## config.mk

```make
export PLATFORM = ihp-sg13g2
export DESIGN_NAME = dmem_if_flat
export DESIGN_NICKNAME = d
export VERILOG_FILES = /design/src/rtl/dmem_if_pkg.sv /design/src/rtl/dmem_if_if.sv /design/src/rtl/dmem_lane.sv /design/src/rtl/dmem_if.sv /design/src/flat_wrapper.sv
export SDC_FILE = /design/constraint.sdc
export NUM_CORES = 1
export LEC_CHECK = 0
export CORE_MARGIN = 22
export CORE_UTILIZATION = 56
export DETAILED_ROUTE_END_ITERATION = 16
export DONT_BUFFER_PORTS = 1
export PLACE_DENSITY = 0.82
export REMOVE_ABC_BUFFERS = 1
export SYNTH_ARGS = -nofsm -noshare
export SYNTH_HDL_FRONTEND = slang
export SYNTH_SLANG_ARGS = --single-unit
```

## constraint.sdc

```tcl
create_clock -name i_clk -period 1.2 [get_ports i_clk]
set_input_delay 0.06 -clock i_clk [delete_from_list [all_inputs] [get_ports i_clk]]
set_output_delay 0.06 -clock i_clk [all_outputs]
set_load 0.02 [all_outputs]
```

## src/rtl/dmem_if_pkg.sv

```systemverilog
// dmem_if_pkg: shared definitions for the data-memory bus interface.
// Holds the access-size encodings (also used by the MEM stage), the FSM state
// type and small helpers for size normalisation and alignment checking.
package dmem_if_pkg;

  // Access-size encodings; 2'b11 is treated as a word access.
  localparam logic [1:0] SizeByte = 2'b00;
  localparam logic [1:0] SizeHalf = 2'b01;
  localparam logic [1:0] SizeWord = 2'b10;

  typedef enum logic [1:0] {
    StIdle = 2'b00,
    StReq  = 2'b01,
    StDone = 2'b10
  } state_e;

  // Fold the reserved encoding onto WORD so the rest of the logic sees three sizes.
  function automatic logic [1:0] norm_size(input logic [1:0] size);
    return (size == 2'b11) ? SizeWord : size;
  endfunction

  function automatic logic is_misaligned(input logic [1:0] size, input logic [1:0] addr_lo);
    logic mis;
    case (norm_size(size))
      SizeByte: mis = 1'b0;
      SizeHalf: mis = addr_lo[0];
      default:  mis = (addr_lo != 2'b00);
    endcase
    return mis;
  endfunction

endpackage

```

## src/rtl/dmem_if_if.sv

```systemverilog
// dmem_if_if: bundle of the MEM-stage request/response signals and the
// req/ack data bus.
//   master : view of dmem_if (takes MEM-stage requests, masters the bus)
//   slave  : view of the environment (MEM stage plus the memory/bus slave)
// MEM side : mreq, write, access_size, addr, wr_data -> rd_data, stall, misalign, bus_err
// Bus side : bus_req, bus_we, bus_addr, bus_be, bus_wdata -> bus_ack, bus_rdata
interface dmem_if_if;
  logic        mreq;
  logic        write;
  logic [1:0]  access_size;
  logic [31:0] addr;
  logic [31:0] wr_data;
  logic [31:0] rd_data;
  logic        stall;
  logic        misalign;
  logic        bus_err;

  logic        bus_req;
  logic        bus_we;
  logic [31:0] bus_addr;
  logic [3:0]  bus_be;
  logic [31:0] bus_wdata;
  logic        bus_ack;
  logic [31:0] bus_rdata;

  modport master (
    input  mreq, write, access_size, addr, wr_data, bus_ack, bus_rdata,
    output rd_data, stall, misalign, bus_err,
    output bus_req, bus_we, bus_addr, bus_be, bus_wdata
  );

  modport slave (
    output mreq, write, access_size, addr, wr_data, bus_ack, bus_rdata,
    input  rd_data, stall, misalign, bus_err,
    input  bus_req, bus_we, bus_addr, bus_be, bus_wdata
  );
endinterface

```

## src/rtl/dmem_lane.sv

```systemverilog
// dmem_lane: combinational byte-lane formatter.
//   i_size, i_addr_lo : access size and byte offset within the word
//   i_wr_data         : LSB-aligned store data
//   i_bus_rdata       : raw bus read word
//   o_be              : byte-lane enables
//   o_wdata           : store data replicated across lanes
//   o_rd_data         : read data shifted down to bit 0 and masked by size
module dmem_lane
  import dmem_if_pkg::*;
(
  input  logic [1:0]  i_size,
  input  logic [1:0]  i_addr_lo,
  input  logic [31:0] i_wr_data,
  input  logic [31:0] i_bus_rdata,
  output logic [3:0]  o_be,
  output logic [31:0] o_wdata,
  output logic [31:0] o_rd_data
);

  logic [31:0] w_shifted;

  assign w_shifted = i_bus_rdata >> {i_addr_lo, 3'b000};

  always_comb begin
    o_be      = 4'b1111;
    o_wdata   = i_wr_data;
    o_rd_data = w_shifted;
    case (i_size)
      SizeByte: begin
        o_be      = 4'b0001 << i_addr_lo;
        o_wdata   = {4{i_wr_data[7:0]}};
        o_rd_data = {24'h0, w_shifted[7:0]};
      end
      SizeHalf: begin
        o_be      = 4'b0011 << i_addr_lo;
        o_wdata   = {2{i_wr_data[15:0]}};
        o_rd_data = {16'h0, w_shifted[15:0]};
      end
      default: ;
    endcase
  end

endmodule

```

## src/rtl/dmem_if.sv

```systemverilog
// dmem_if: converts a single-cycle MEM-stage memory request into a word-aligned,
// byte-enabled req/ack bus transaction, stalling the pipeline until it completes.
//   i_clk   : clock
//   i_rst_n : asynchronous active-low reset
//   io_bus  : MEM-stage request/response and data-bus signals (master view)
// Misaligned requests are never issued; requests that see no ack within
// TIMEOUT_CYCLES REQ cycles are aborted and flagged with bus_err.
module dmem_if
  import dmem_if_pkg::*;
#(
  parameter int unsigned TIMEOUT_CYCLES = 255
) (
  input  logic        i_clk,
  input  logic        i_rst_n,
  dmem_if_if.master   io_bus
);

  localparam int unsigned CntW = $clog2(TIMEOUT_CYCLES + 1);

  state_e            r_state;
  logic [CntW-1:0]   r_cnt;
  logic              r_we;
  logic [1:0]        r_size;
  logic [1:0]        r_addr_lo;
  logic              r_bus_req;
  logic [31:0]       r_bus_addr;
  logic [3:0]        r_bus_be;
  logic [31:0]       r_bus_wdata;
  logic [31:0]       r_rd_data;
  logic              r_misalign;
  logic              r_bus_err;

  logic [1:0]        w_size;
  logic [1:0]        w_addr_lo;
  logic [3:0]        w_be;
  logic [31:0]       w_wdata;
  logic [31:0]       w_rdata;
  logic              w_misaligned;
  logic              w_cnt_last;

  // In IDLE the formatter sees the live request so be/wdata can be captured;
  // afterwards it sees the captured size/offset for read-data alignment.
  assign w_size    = (r_state == StIdle) ? norm_size(io_bus.access_size) : r_size;
  assign w_addr_lo = (r_state == StIdle) ? io_bus.addr[1:0] : r_addr_lo;

  assign w_misaligned = is_misaligned(io_bus.access_size, io_bus.addr[1:0]);
  // Counter holds the number of REQ cycles already completed.
  assign w_cnt_last   = (r_cnt == CntW'(TIMEOUT_CYCLES - 1));

  dmem_lane u_lane (
    .i_size      (w_size),
    .i_addr_lo   (w_addr_lo),
    .i_wr_data   (io_bus.wr_data),
    .i_bus_rdata (io_bus.bus_rdata),
    .o_be        (w_be),
    .o_wdata     (w_wdata),
    .o_rd_data   (w_rdata)
  );

  always_ff @(posedge i_clk or negedge i_rst_n) begin
    if (!i_rst_n) begin
      r_state     <= StIdle;
      r_cnt       <= '0;
      r_we        <= 1'b0;
      r_size      <= SizeByte;
      r_addr_lo   <= 2'b00;
      r_bus_req   <= 1'b0;
      r_bus_addr  <= '0;
      r_bus_be    <= '0;
      r_bus_wdata <= '0;
      r_rd_data   <= '0;
      r_misalign  <= 1'b0;
      r_bus_err   <= 1'b0;
    end else begin
      case (r_state)
        StIdle: begin
          r_misalign <= 1'b0;
          r_bus_err  <= 1'b0;
          if (io_bus.mreq) begin
            if (w_misaligned) begin
              r_misalign <= 1'b1;
              r_rd_data  <= '0;
              r_state    <= StDone;
            end else begin
              r_we        <= io_bus.write;
              r_size      <= norm_size(io_bus.access_size);
              r_addr_lo   <= io_bus.addr[1:0];
              r_bus_addr  <= {io_bus.addr[31:2], 2'b00};
              r_bus_be    <= w_be;
              r_bus_wdata <= w_wdata;
              r_cnt       <= '0;
              r_bus_req   <= 1'b1;
              r_state     <= StReq;
            end
          end
        end
        StReq: begin
          // An ack on the final allowed cycle takes priority over the timeout.
          if (io_bus.bus_ack) begin
            r_bus_req <= 1'b0;
            r_rd_data <= r_we ? 32'h0 : w_rdata;
            r_state   <= StDone;
          end else if (w_cnt_last) begin
            r_bus_req <= 1'b0;
            r_rd_data <= '0;
            r_bus_err <= 1'b1;
            r_state   <= StDone;
          end else begin
            r_cnt <= r_cnt + CntW'(1);
          end
        end
        StDone: begin
          r_misalign <= 1'b0;
          r_bus_err  <= 1'b0;
          r_state    <= StIdle;
        end
        default: r_state <= StIdle;
      endcase
    end
  end

  assign io_bus.stall     = ((r_state == StIdle) && io_bus.mreq) || (r_state == StReq);
  assign io_bus.rd_data   = r_rd_data;
  assign io_bus.misalign  = r_misalign;
  assign io_bus.bus_err   = r_bus_err;
  assign io_bus.bus_req   = r_bus_req;
  assign io_bus.bus_we    = r_we;
  assign io_bus.bus_addr  = r_bus_addr;
  assign io_bus.bus_be    = r_bus_be;
  assign io_bus.bus_wdata = r_bus_wdata;

endmodule
```

## src/flat_wrapper.sv

```systemverilog
// flat-port wrapper written by rule: the top's interface ports become plain ports
module dmem_if_flat import dmem_if_pkg::*;
#(
  parameter int unsigned TIMEOUT_CYCLES = 255
)
  (i_clk, i_rst_n, io_bus_mreq, io_bus_write, io_bus_access_size, io_bus_addr, io_bus_wr_data, io_bus_bus_ack, io_bus_bus_rdata, io_bus_rd_data, io_bus_stall, io_bus_misalign, io_bus_bus_err, io_bus_bus_req, io_bus_bus_we, io_bus_bus_addr, io_bus_bus_be, io_bus_bus_wdata);
  dmem_if_if io_bus_i ();
  input  logic i_clk;
  input  logic i_rst_n;
  input wire logic [$bits(io_bus_i.mreq)-1:0] io_bus_mreq;
  input wire logic [$bits(io_bus_i.write)-1:0] io_bus_write;
  input wire logic [$bits(io_bus_i.access_size)-1:0] io_bus_access_size;
  input wire logic [$bits(io_bus_i.addr)-1:0] io_bus_addr;
  input wire logic [$bits(io_bus_i.wr_data)-1:0] io_bus_wr_data;
  input wire logic [$bits(io_bus_i.bus_ack)-1:0] io_bus_bus_ack;
  input wire logic [$bits(io_bus_i.bus_rdata)-1:0] io_bus_bus_rdata;
  output wire logic [$bits(io_bus_i.rd_data)-1:0] io_bus_rd_data;
  output wire logic [$bits(io_bus_i.stall)-1:0] io_bus_stall;
  output wire logic [$bits(io_bus_i.misalign)-1:0] io_bus_misalign;
  output wire logic [$bits(io_bus_i.bus_err)-1:0] io_bus_bus_err;
  output wire logic [$bits(io_bus_i.bus_req)-1:0] io_bus_bus_req;
  output wire logic [$bits(io_bus_i.bus_we)-1:0] io_bus_bus_we;
  output wire logic [$bits(io_bus_i.bus_addr)-1:0] io_bus_bus_addr;
  output wire logic [$bits(io_bus_i.bus_be)-1:0] io_bus_bus_be;
  output wire logic [$bits(io_bus_i.bus_wdata)-1:0] io_bus_bus_wdata;
  assign io_bus_i.mreq = io_bus_mreq;
  assign io_bus_i.write = io_bus_write;
  assign io_bus_i.access_size = io_bus_access_size;
  assign io_bus_i.addr = io_bus_addr;
  assign io_bus_i.wr_data = io_bus_wr_data;
  assign io_bus_i.bus_ack = io_bus_bus_ack;
  assign io_bus_i.bus_rdata = io_bus_bus_rdata;
  assign io_bus_rd_data = io_bus_i.rd_data;
  assign io_bus_stall = io_bus_i.stall;
  assign io_bus_misalign = io_bus_i.misalign;
  assign io_bus_bus_err = io_bus_i.bus_err;
  assign io_bus_bus_req = io_bus_i.bus_req;
  assign io_bus_bus_we = io_bus_i.bus_we;
  assign io_bus_bus_addr = io_bus_i.bus_addr;
  assign io_bus_bus_be = io_bus_i.bus_be;
  assign io_bus_bus_wdata = io_bus_i.bus_wdata;
  dmem_if #(.TIMEOUT_CYCLES(TIMEOUT_CYCLES)) u_core (.i_clk(i_clk), .i_rst_n(i_rst_n), .io_bus(io_bus_i));
endmodule
```

==> reports/qor.yml, run 1 <==
cts_tree: "done"
worstPathCellList: "nor2_2 > buf_2 > mux2_2 > and3_2 > buf_8 > nand3_1 > o21ai_1"
synth_seq_cells: 116
status: "finished with violations"
fp.coreArea_sq_um: 17800
path_max_fanout: 8
violations: "negative hold slack, max-fanout violations, negative setup slack"
gp_congestion: 0.603
post-dp-hpwl_um: 17500
critPathCapture: "u_core.io_bus.rd_data[27]$_DFFE_PN0P_"
cts_root_buf: "buf_4"
stdcell_area_sq_um: 13200
grt.overflow.total: 0
critPathTopFamily: "simple AND/OR/NAND/NOR gates"
synthDistinctLibCells: 34
hold_class: "input pin to asynchronous set/reset pin"
slew_headroom_pct: 88.0
viasPerCell: 6.88
worstSetupStartpoint: "u_core.r_state[0]$_DFFE_PN0P_"
wl_per_cell_um: 40.0
critical_path_buf_inv_count: 2
cp_data_required_time_ns: 1.49
grtUsagemetal3_pct: 16.7
hold_viol_final: 116
finalWorstPathRequiredPeriod_ns: 1.20
path_depth: 7
grt_use_metal2_pct: 29.2
timing.final.ws_setup_ns: -0.00214
drcViolationCount: 0
post_dp_cell_area_sq_um: 10400
die_h_um: 179
worst_pin_slew_ns: 0.300
htree_levels: 5
skew_ns: 0.0123
syn_inst: 488
drv_slew: 0
timing.rr.start: "u_core.r_state[0]$_DFFE_PN0P_"
drt_first_pass_iters: 4
postSynthAreaPerCell_sq_um: 20.8
grt_start_max_net_pins: 117
rows: 35
ant_nets: 0
portBuffers: 0
clockBufferDepth: 3
cts_made_buffers: 49
clock_latency_ns: 0.43
taps: 0
netlist_area_sq_um: 10200
top_usage_layer: "Metal2"
die_w_um: 179
cpMaxStageDelayCell: "and3_2"
routed-via-count: 4722
drt_first_iter_violations: 262
power_mw: 14.3
worstSetupPathType: "register to register"
crit_arrival_ns: 1.49
leakage_nw: 422
antennaDiodeCount: 0
grt_usage_pct: 11.2
synth_seq_area_share_pct: 55.9
worst_path_largest_cell_delay_ns: 0.20
reg2reg_slack_ns: -0.002
power_density_nw_per_um2: 1080
cp-end-kind: "register"
layout_worst_path_cycle_share_pct: 100
worstRegToRegCells: 7
rsz0062_at_grt: "yes"
path_clk_slew_ns: 0.04
finalSetupViolations: 1
grt_pass1_wl_um: 38800
yosys_warnings: 1
drv_fanout: 1
postRouteWirelength_um: 27500
critPathLaunchType: "register"
ios: 208
dieArea_sq_um: 32000
syn2layout_area_growth_pct: 30.3
holdWs_ns: -0.248
max_cap_viol_count: 0
peakVddDrop_uv: 7640
drive_gt1_share_pct: 17.1
grtUsagemetal4_pct: 0.448
cts.sinks: 116
fmax_mhz: 832
finalNetCount: 779
r2r_end: "u_core.io_bus.rd_data[27]$_DFFE_PN0P_"
antenna_found_initial: 0
grt_pass1_vias: 4726
start_util_pct: 57.2
layout by cell type, fill, tap and decap left out, types with 9 or more instances in the layout:
cell and n:
a21o_1 9, a21oi_1 22, a22oi_1 16, buf_1 28, buf_2 11, buf_4 43
buf_8 35, dfrbpq_1 114, dlygate4sd3_1 102, inv_1 55, mux2_1 82, nand2_1 39
nand3_1 11, nor2_1 10, o21ai_1 49
power breakdown:
group | total [mW] | internal [mW] | switching (mW)
combinational | 2.70 | 1.57 | 1.13
sequential | 8.30 | 6.91 | 1.39
clock | 3.30 | 2.01 | 1.29
total | 14.3 | 10.5 | 3.80
repair_timing:
item | in CTS | in global routing
endpoints found under the hold margin | 231 | 117
hold buffers | 101 | 1
pin swaps | 2 | 21
resized for setup | 7 | 28
setup buffers | 1 | 10
setup endpoints to repair | 104 | 76
flip-flops by register name, summed over array words and instances, names as in the netlist:
| register | cells |
|---|---|
| u_core.r_state | 2 |
| u_core.r_addr_lo | 2 |
| u_core.io_bus.bus_err | 1 |
| u_core.io_bus.rd_data | 32 |
| u_core.io_bus.bus_be | 4 |
| u_core.io_bus.bus_addr | 30 |
| u_core.r_cnt | 8 |
| u_core.io_bus.bus_wdata | 32 |
| u_core.r_size | 2 |
| u_core.io_bus.misalign | 1 |
| u_core.io_bus.bus_req | 1 |
| u_core.io_bus.bus_we | 1 |
worst register-to-register path: cells and delay by family, from the launching register on:
family | cells | stage delay (ns)
flops | 1 | 0.19
buf+inv | 2 | 0.22
compound gates | 1 | 0.06
mux | 1 | 0.16
simple gates | 3 | 0.44
per-stage QoR:
stage	setup slack [ns]	std cells	util, %	setup TNS, ns	hold slack (ns)
after floorplan	-1.03	454	-	-80.36	0.156
after global placement	-0.0190	513	58.5	-0.163	0.161
after detailed placement	-0.0860	513	58.5	-3.06	0.171
after CTS	0.00730	676	73.2	0	-0.223
after global routing	-0.0602	686	74.5	-1.21	-0.258
final	-0.00214	686	74.5	-0.00214	-0.248
layout make-up:
class	instances	area, sq um
flip-flops and latches	116	5690
clock inverters	12	65.3
multi-input cells	291	3760
fillers	645	4530
tie cells	2	14.5
clock buffers	49	856
repair buffers	171	2610
inverters	45	259
routing by layer:
| metal | wire [um] | vias up | share of wire (%) |
|---|---|---|---|
| Metal5 | 108 | - | 0.39 |
| Metal4 | 1210 | 13 | 4.4 |
| Metal3 | 12000 | 194 | 44 |
| Metal2 | 14100 | 2322 | 51 |
| Metal1 | - | 2193 | - |
how the worst min path moves through the flow:
stage                                                   to  cells after the start                 start  slack, ns
floorplan           u_core.io_bus.bus_addr[10]$_DFFE_PN0P_                      0               i_rst_n       0.16
global placement     u_core.io_bus.rd_data[29]$_DFFE_PN0P_                      2  io_bus_bus_rdata[29]       0.16
detailed placement   u_core.io_bus.rd_data[25]$_DFFE_PN0P_                      2  io_bus_bus_rdata[25]       0.17
CTS                 u_core.io_bus.bus_addr[24]$_DFFE_PN0P_                      0               i_rst_n      -0.22
global route        u_core.io_bus.bus_addr[29]$_DFFE_PN0P_                      0               i_rst_n      -0.26
finish              u_core.io_bus.bus_addr[24]$_DFFE_PN0P_                      0               i_rst_n      -0.25
Yosys cell counts:
| library cell | count | area (sq um) |
|---|---|---|
| buf_2 | 10 | 90.7 |
| nand4_1 | 3 | 32.7 |
| nand2_1 | 46 | 334 |
| inv_2 | 1 | 7.26 |
| inv_1 | 43 | 234 |
| and3_1 | 2 | 25.4 |
| nor2b_1 | 1 | 9.07 |
| and2_1 | 2 | 18.1 |
| nor3_2 | 1 | 16.3 |
| mux2_2 | 1 | 20.0 |
| a21oi_2 | 2 | 29.0 |
| a221oi_1 | 8 | 116 |
| dfrbpq_1 | 116 | 5680 |
| or4_1 | 1 | 14.5 |
| inv_8 | 1 | 18.1 |
| buf_16 | 1 | 45.4 |
| nand2b_1 | 3 | 27.2 |
| buf_1 | 7 | 50.8 |
| or2_1 | 1 | 9.07 |
| o21ai_1 | 49 | 445 |
| mux2_1 | 85 | 1540 |
| mux4_1 | 8 | 305 |
| a21oi_1 | 23 | 209 |
| tielo | 1 | 7.26 |
| a22oi_1 | 16 | 174 |
| nor3_1 | 4 | 36.3 |
| nor2_1 | 11 | 79.8 |
| and4_1 | 1 | 14.5 |
| a21o_1 | 9 | 114 |
| nor2_2 | 2 | 21.8 |
| buf_8 | 9 | 212 |
| buf_4 | 8 | 116 |
| nand2b_2 | 1 | 14.5 |
| nand3_1 | 11 | 99.8 |
kinds of logic after synthesis:
logic type             after synthesis  synth area share (%)
flip-flops                         116                  55.9
multiplexers                        94                  18.4
AO/OA/AOI/OAI                      107                  10.7
other                                1                0.0714
AND/OR/NAND/NOR                     90                  7.40
buffers and inverters               80                  7.62
(Power assumes the default switching activity.)
==> inputs of run 2 (changes only) <==
--- a/config.mk
+++ b/config.mk
@@ -5,11 +5,11 @@
 export SDC_FILE = /design/constraint.sdc
 export NUM_CORES = 1
 export LEC_CHECK = 0
+export BUFFER_PORTS_ARGS = -buffer_cell sg13g2_buf_2
 export CORE_MARGIN = 22
-export CORE_UTILIZATION = 56
+export CORE_UTILIZATION = 47
 export DETAILED_ROUTE_END_ITERATION = 16
-export DONT_BUFFER_PORTS = 1
-export PLACE_DENSITY = 0.82
+export PLACE_DENSITY = 0.83
 export REMOVE_ABC_BUFFERS = 1
 export SYNTH_ARGS = -nofsm -noshare
 export SYNTH_HDL_FRONTEND = slang
==> reports/qor.yml, run 2 (same netlist as run 1, synthesis figures left out) <==
status: "finished with violations"  # unchanged
violations: "max-fanout violations, negative setup slack"  # was negative hold slack, max-fanout violations, negative setup slack
peakVddDrop_uv: 40000  # was 7640 uV
fmax_mhz: 784  # was 832 MHz
pre_cts_ws_ns: -0.0464  # was -0.0860 ns
finalSetupViolations: 4  # was 1
antennaDiodeCount: 0  # unchanged
num-fill-cells: 793  # was 645
rows: 38  # was 35
cts.sinks: 116  # unchanged
power_density_nw_per_um2: 1110  # was 1080 nW/um^2
antenna_found_initial: 0  # unchanged
clock_latency_ns: 0.36  # was 0.43 ns
hold_viol_final: 0  # was 116
finalWorstPathRequiredPeriod_ns: 1.28  # was 1.20 ns
cts_tree: "done"  # unchanged
taps: 0  # unchanged
grt.overflow.total: 0  # unchanged
grt_pass1_vias: 5561  # was 4726
ant_nets: 0  # unchanged
drive_gt1_share_pct: 34.7  # was 17.1%
multi_input_area_sq_um: 3720  # was 3760 sq um
post_dp_cell_area_sq_um: 12300  # was 10400 sq um
cts_root_buf: "buf_8"  # was buf_4
clockBufferDepth: 3  # unchanged
final_common_cell: "buf_2"  # was dfrbpq_1
layout_worst_path_cycle_share_pct: 106  # was 100%
routed-via-count: 5495  # was 4722
cp-end-kind: "register"  # unchanged
portBuffers: 205  # was 0
ios: 208  # unchanged
drt_first_pass_iters: 4  # unchanged
die_w_um: 191  # was 179 um
grt_start_max_net_pins: 17  # was 117
worstPathCellList: "nor2_2 > buf_2 > and4_1 > buf_8 > buf_8 > a21oi_2 > o21ai_1 > o21ai_1"  # was nor2_2 > buf_2 > mux2_2 > and3_2 > buf_8 > nand3_1 > o21ai_1
worst_pin_slew_ns: 0.247  # was 0.300 ns
crit_arrival_ns: 1.51  # was 1.49 ns
grt_usage_pct: 10.9  # was 11.2%
grt_pass1_wl_um: 44300  # was 38800 um
stdcell_area_sq_um: 15600  # was 13200 sq um
fp.coreArea_sq_um: 21100  # was 17800 sq um
regArea_sq_um: 5680  # was 5690 sq um
drv_fanout: 1  # unchanged
rsz0062_at_grt: "yes"  # unchanged
drv_slew: 0  # unchanged
drt_first_iter_violations: 457  # was 262
start_util_pct: 48.2  # was 57.2%
dieArea_sq_um: 36500  # was 32000 sq um
hold_class: "input pin to register"  # was input pin to asynchronous set/reset pin
wl_per_cell_um: 33.8  # was 40.0 um
cts_made_buffers: 49  # unchanged
drcViolationCount: 0  # unchanged
holdWs_ns: 0.0310  # was -0.248 ns
skew_ns: 0.00456  # was 0.0123 ns
htree_levels: 5  # unchanged
syn2layout_area_growth_pct: 53.1  # was 30.3%
path_clk_slew_ns: 0.02  # was 0.04 ns
slew_headroom_pct: 90.1  # was 88.0%
viasPerCell: 6.11  # was 6.88
postRouteWirelength_um: 30400  # was 27500 um
layout_common_cells: "buf_2, dfrbpq_1, dlygate4sd3_1"  # was dfrbpq_1, dlygate4sd3_1, mux2_1
post-dp-hpwl_um: 20400  # was 17500 um
critPathLaunchType: "register"  # unchanged
cp_data_required_time_ns: 1.43  # was 1.49 ns
cpMaxStageDelayCell: "dfrbpq_1"  # was and3_2
power_mw: 17.4  # was 14.3 mW
leakage_nw: 523  # was 422 nW
timing.final.ws_setup_ns: -0.0753  # was -0.00214 ns
die_h_um: 191  # was 179 um
critical_path_buf_inv_count: 3  # was 2
worst_path_largest_cell_delay_ns: 0.19  # was 0.20 ns
finalNetCount: 993  # was 779
worstSetupPathType: "register to register"  # unchanged
gp_congestion: 0.598  # was 0.603
critPathTopFamily: "compound AO/OA/AOI/OAI gates"  # was simple AND/OR/NAND/NOR gates
max_cap_viol_count: 0  # unchanged
post-route-util_pct: 73.8  # was 74.5%
path_max_fanout: 8  # unchanged
## run 2: layer usage
metal,routed length [um],track usage (%),vias to the layer above
Metal1,-,-,2632
Metal2,16300,29.2,2628
Metal3,12500,15.4,235
Metal4,1610,0.616,0
Metal5,0,0,-
## run 2: power breakdown
part           internal (mW)  switching, mW
Combinational           2.10           2.26
Clock                   3.97           1.61
Sequential              6.92          0.501
## run 2: path summary, 6_finish.rpt
check	to	cells past startpoint	start	slack, ns
worst min-delay path	u_core.io_bus.misalign$_DFFE_PN0P_	4	io_bus_mreq	0.03
worst max register to register	u_core.r_cnt[4]$_DFFE_PN0P_	8	u_core.r_state[0]$_DFFE_PN0P_	-0.08
worst min register to register	u_core.io_bus.bus_be[3]$_DFFE_PN0P_	2	u_core.io_bus.bus_be[3]$_DFFE_PN0P_	0.29
min in group asynchronous	u_core.io_bus.rd_data[3]$_DFFE_PN0P_	2	i_rst_n	0.10
max in group asynchronous	u_core.io_bus.bus_be[1]$_DFFE_PN0P_	3	i_rst_n	0.76
worst max-delay path	u_core.r_cnt[4]$_DFFE_PN0P_	8	u_core.r_state[0]$_DFFE_PN0P_	-0.08
## run 2: layout make-up
type / count / share of cell area, %
sequential: 116 / 36.5
inverter: 45 / 1.67
timing repair buffer: 385 / 27.7
clock inverter: 12 / 0.419
tie: 2 / 0.0932
multi-input combinational: 291 / 23.9
clock buffer: 49 / 9.66
## run 2: tightest hold or removal path: stages
cell	delay (ns)
buf_2	0.08
nand2_1	0.06
nor2_2	0.06
a21o_1	0.09
## run 2: metrics by stage
| stage | instances | TNS (ns) |
|---|---|---|
| after CTS | 898 | 0 |
| after global routing | 900 | -2.22 |
| after detailed placement | 741 | -0.494 |
| after global placement | 741 | 0 |
| final | 900 | -0.0951 |
| after floorplan | 454 | -80.36 |
## run 2: what timing repair did
action | CTS | global route
gates resized for setup | 9 | 20
setup buffers | 4 | 2
hold buffers | 92 | 0
endpoints found under the setup margin | 38 | 82
hold endpoints to repair | 91 | 0
gates cloned | 0 | 0
pin swaps | 2 | 9
==> inputs of run 3 (changes only) <==
--- a/config.mk
+++ b/config.mk
@@ -6,6 +6,7 @@
 export NUM_CORES = 1
 export LEC_CHECK = 0
 export BUFFER_PORTS_ARGS = -buffer_cell sg13g2_buf_2
+export CORE_ASPECT_RATIO = 1.75
 export CORE_MARGIN = 22
 export CORE_UTILIZATION = 47
 export DETAILED_ROUTE_END_ITERATION = 16
==> reports/qor.yml, run 3 (same netlist as run 1, synthesis figures left out) <==
status: "finished with violations"  # unchanged
violations: "max-fanout violations, negative setup slack"  # unchanged
fmax_mhz: 741  # was 784 MHz
num-fill-cells: 808  # was 793
path_clk_slew_ns: 0.02  # about the same
hold_class: "input pin to register"  # unchanged
crit_arrival_ns: 1.58  # was 1.51 ns
dieArea_sq_um: 37000  # was 36500 sq um
grt_pass1_wl_um: 44800  # was 44300 um
rows: 51  # was 38
wl_metal3_um: 13500  # was 12500 um
drive_gt1_share_pct: 36.2  # was 34.7%
routed-via-count: 5589  # was 5495
p_sw_mw: 4.39  # was 4.37 mW
pre_cts_ws_ns: -0.107  # was -0.0464 ns
drt_first_pass_iters: 5  # was 4
cts.sinks: 116  # unchanged
grt.overflow.total: 0  # unchanged
swShare_pct: 25.1  # was 25.2%
drv_fanout: 1  # unchanged
holdWs_ns: 0.0328  # was 0.0310 ns
worstSetupPathType: "register to register"  # unchanged
post-dp-hpwl_um: 21000  # was 20400 um
drv_slew: 0  # unchanged
sequentialPowerShare_pct: 42.6  # was 42.7%
layout_common_cells: "buf_2, dfrbpq_1, dlygate4sd3_1"  # unchanged
drt_first_iter_violations: 366  # was 457
slew_headroom_pct: 89.2  # was 90.1%
antennaDiodeCount: 0  # unchanged
path_max_fanout: 8  # unchanged
worstPathCellList: "nor2_2 > buf_2 > mux2_2 > nand2b_1 > buf_8 > a221oi_1 > a21o_1"  # was nor2_2 > buf_2 > and4_1 > buf_8 > buf_8 > a21oi_2 > o21ai_1 > o21ai_1
ant_nets: 0  # unchanged
syn2layout_area_growth_pct: 53.9  # was 53.1%
post-route-util_pct: 73.2  # was 73.8%
antenna_found_initial: 0  # unchanged
clockBufferDepth: 3  # unchanged
start_util_pct: 47.6  # was 48.2%
metal4WireLength_um: 2470  # was 1610 um
finalSetupViolations: 7  # was 4
cts_tree: "done"  # unchanged
leakage_nw: 537  # was 523 nW
viasPerCell: 6.22  # was 6.11
timing.final.ws_setup_ns: -0.149  # was -0.0753 ns
finalWorstPathRequiredPeriod_ns: 1.35  # was 1.28 ns
power_frac_clock_pct: 31.7  # was 32.2%
peakVddDrop_uv: 11100  # was 40000 uV
regArea_sq_um: 5690  # was 5680 sq um
portBuffers: 205  # unchanged
cpMaxStageDelayCell: "mux2_2"  # was dfrbpq_1
worst_path_largest_cell_delay_ns: 0.21  # was 0.19 ns
max_cap_viol_count: 0  # unchanged
metal2Wirelength_um: 16000  # was 16300 um
multi_input_area_sq_um: 3750  # was 3720 sq um
cts_root_buf: "buf_8"  # unchanged
cts_made_buffers: 49  # unchanged
clock_latency_ns: 0.37  # was 0.36 ns
grt_usage_pct: 11.0  # was 10.9%
grt_start_max_net_pins: 17  # unchanged
gp_congestion: 0.623  # was 0.598
taps: 0  # unchanged
die_h_um: 239  # was 191 um
hold_viol_final: 0  # unchanged
drcViolationCount: 0  # unchanged
rsz0062_at_grt: "yes"  # unchanged
grt_pass1_vias: 5614  # was 5561
finalNetCount: 992  # was 993
power_density_nw_per_um2: 1120  # was 1110 nW/um^2
p_comb_share_pct: 25.6  # was 25.1%
wl_per_cell_um: 35.5  # was 33.8 um
final_common_cell: "buf_2"  # unchanged
cp_data_required_time_ns: 1.43  # about the same
worst_pin_slew_ns: 0.272  # was 0.247 ns
cp-end-kind: "register"  # unchanged
p_int_mw: 13.1  # was 13.0 mW
die_w_um: 155  # was 191 um
htree_levels: 5  # unchanged
ios: 208  # unchanged
critPathLaunchType: "register"  # unchanged
postRouteWirelength_um: 31900  # was 30400 um
skew_ns: 0.00699  # was 0.00456 ns
fp.coreArea_sq_um: 21400  # was 21100 sq um
layout_worst_path_cycle_share_pct: 112  # was 106%
==> run 3: routing by layer <==
layer / share of wire, % / track usage [%] / up-vias
Metal4: 7.7 / 0.668 / 4
Metal1: - / - / 2624
Metal2: 50 / 28.4 / 2652
Metal3: 42 / 16.5 / 309
Metal5: 0.0063 / 0 / -
==> run 3: cell type report <==
cell class                 count  share of cell area (%)
clock buffer                  49                    9.61
clock inverter                12                   0.417
inverter                      45                    1.66
multi-input combinational    291                    24.0
sequential                   116                    36.3
tie                            2                  0.0927
timing repair buffer         384                    27.9
==> run 3: worst paths after layout <==
kind	startpoint	endpoint	slack (ns)	cells after the start
setup / recovery	u_core.r_state[0]$_DFFE_PN0P_	u_core.io_bus.rd_data[15]$_DFFE_PN0P_	-0.15	7
hold / removal	io_bus_bus_rdata[20]	u_core.io_bus.rd_data[20]$_DFFE_PN0P_	0.03	4
setup reg to reg	u_core.r_state[0]$_DFFE_PN0P_	u_core.io_bus.rd_data[15]$_DFFE_PN0P_	-0.15	7
hold reg to reg	u_core.r_cnt[5]$_DFFE_PN0P_	u_core.r_cnt[5]$_DFFE_PN0P_	0.29	1
max in group asynchronous	i_rst_n	u_core.io_bus.bus_addr[31]$_DFFE_PN0P_	0.77	3
min in group asynchronous	i_rst_n	u_core.io_bus.bus_addr[10]$_DFFE_PN0P_	0.12	2
==> run 3: power groups by stage <==
stage,logic [mW],clock network [mW],registers (mW)
3_3_place_gp,3.87,0,7.39
2_1_floorplan,1.55,0,7.97
3_5_place_dp,3.98,0,7.42
4_1_cts,4.20,5.53,7.41
5_1_grt,4.74,5.76,7.53
6_report,4.48,5.54,7.44
==> run 3: metrics by stage <==
step | TNS (ns) | power, mW | std cells | area (sq um)
after global routing | -1.08 | 18.0 | 899 | 15700
after CTS | -0.000382 | 17.1 | 891 | 15400
after detailed placement | -0.994 | 11.4 | 738 | 12300
after floorplan | -80.36 | 9.52 | 454 | 9660
after global placement | -0.0585 | 11.3 | 738 | 12300
final | -0.291 | 17.5 | 899 | 15700
==> run 3: timing repair <==
action / in CTS / in global routing
hold buffers: 90 / 0
gates resized for setup: 5 / 39
pin swaps: 1 / 14
endpoints found under the setup margin: 55 / 72
setup buffers: 2 / 9
hold endpoints to repair: 87 / 0
==> run 3: worst max-delay path, delay by kind of cell (launching register included) <==
kind            cells  cell delay, ns
buf+inv             2            0.23
simple gates        2            0.24
flops               1            0.18
compound gates      2            0.35
mux                 1            0.21
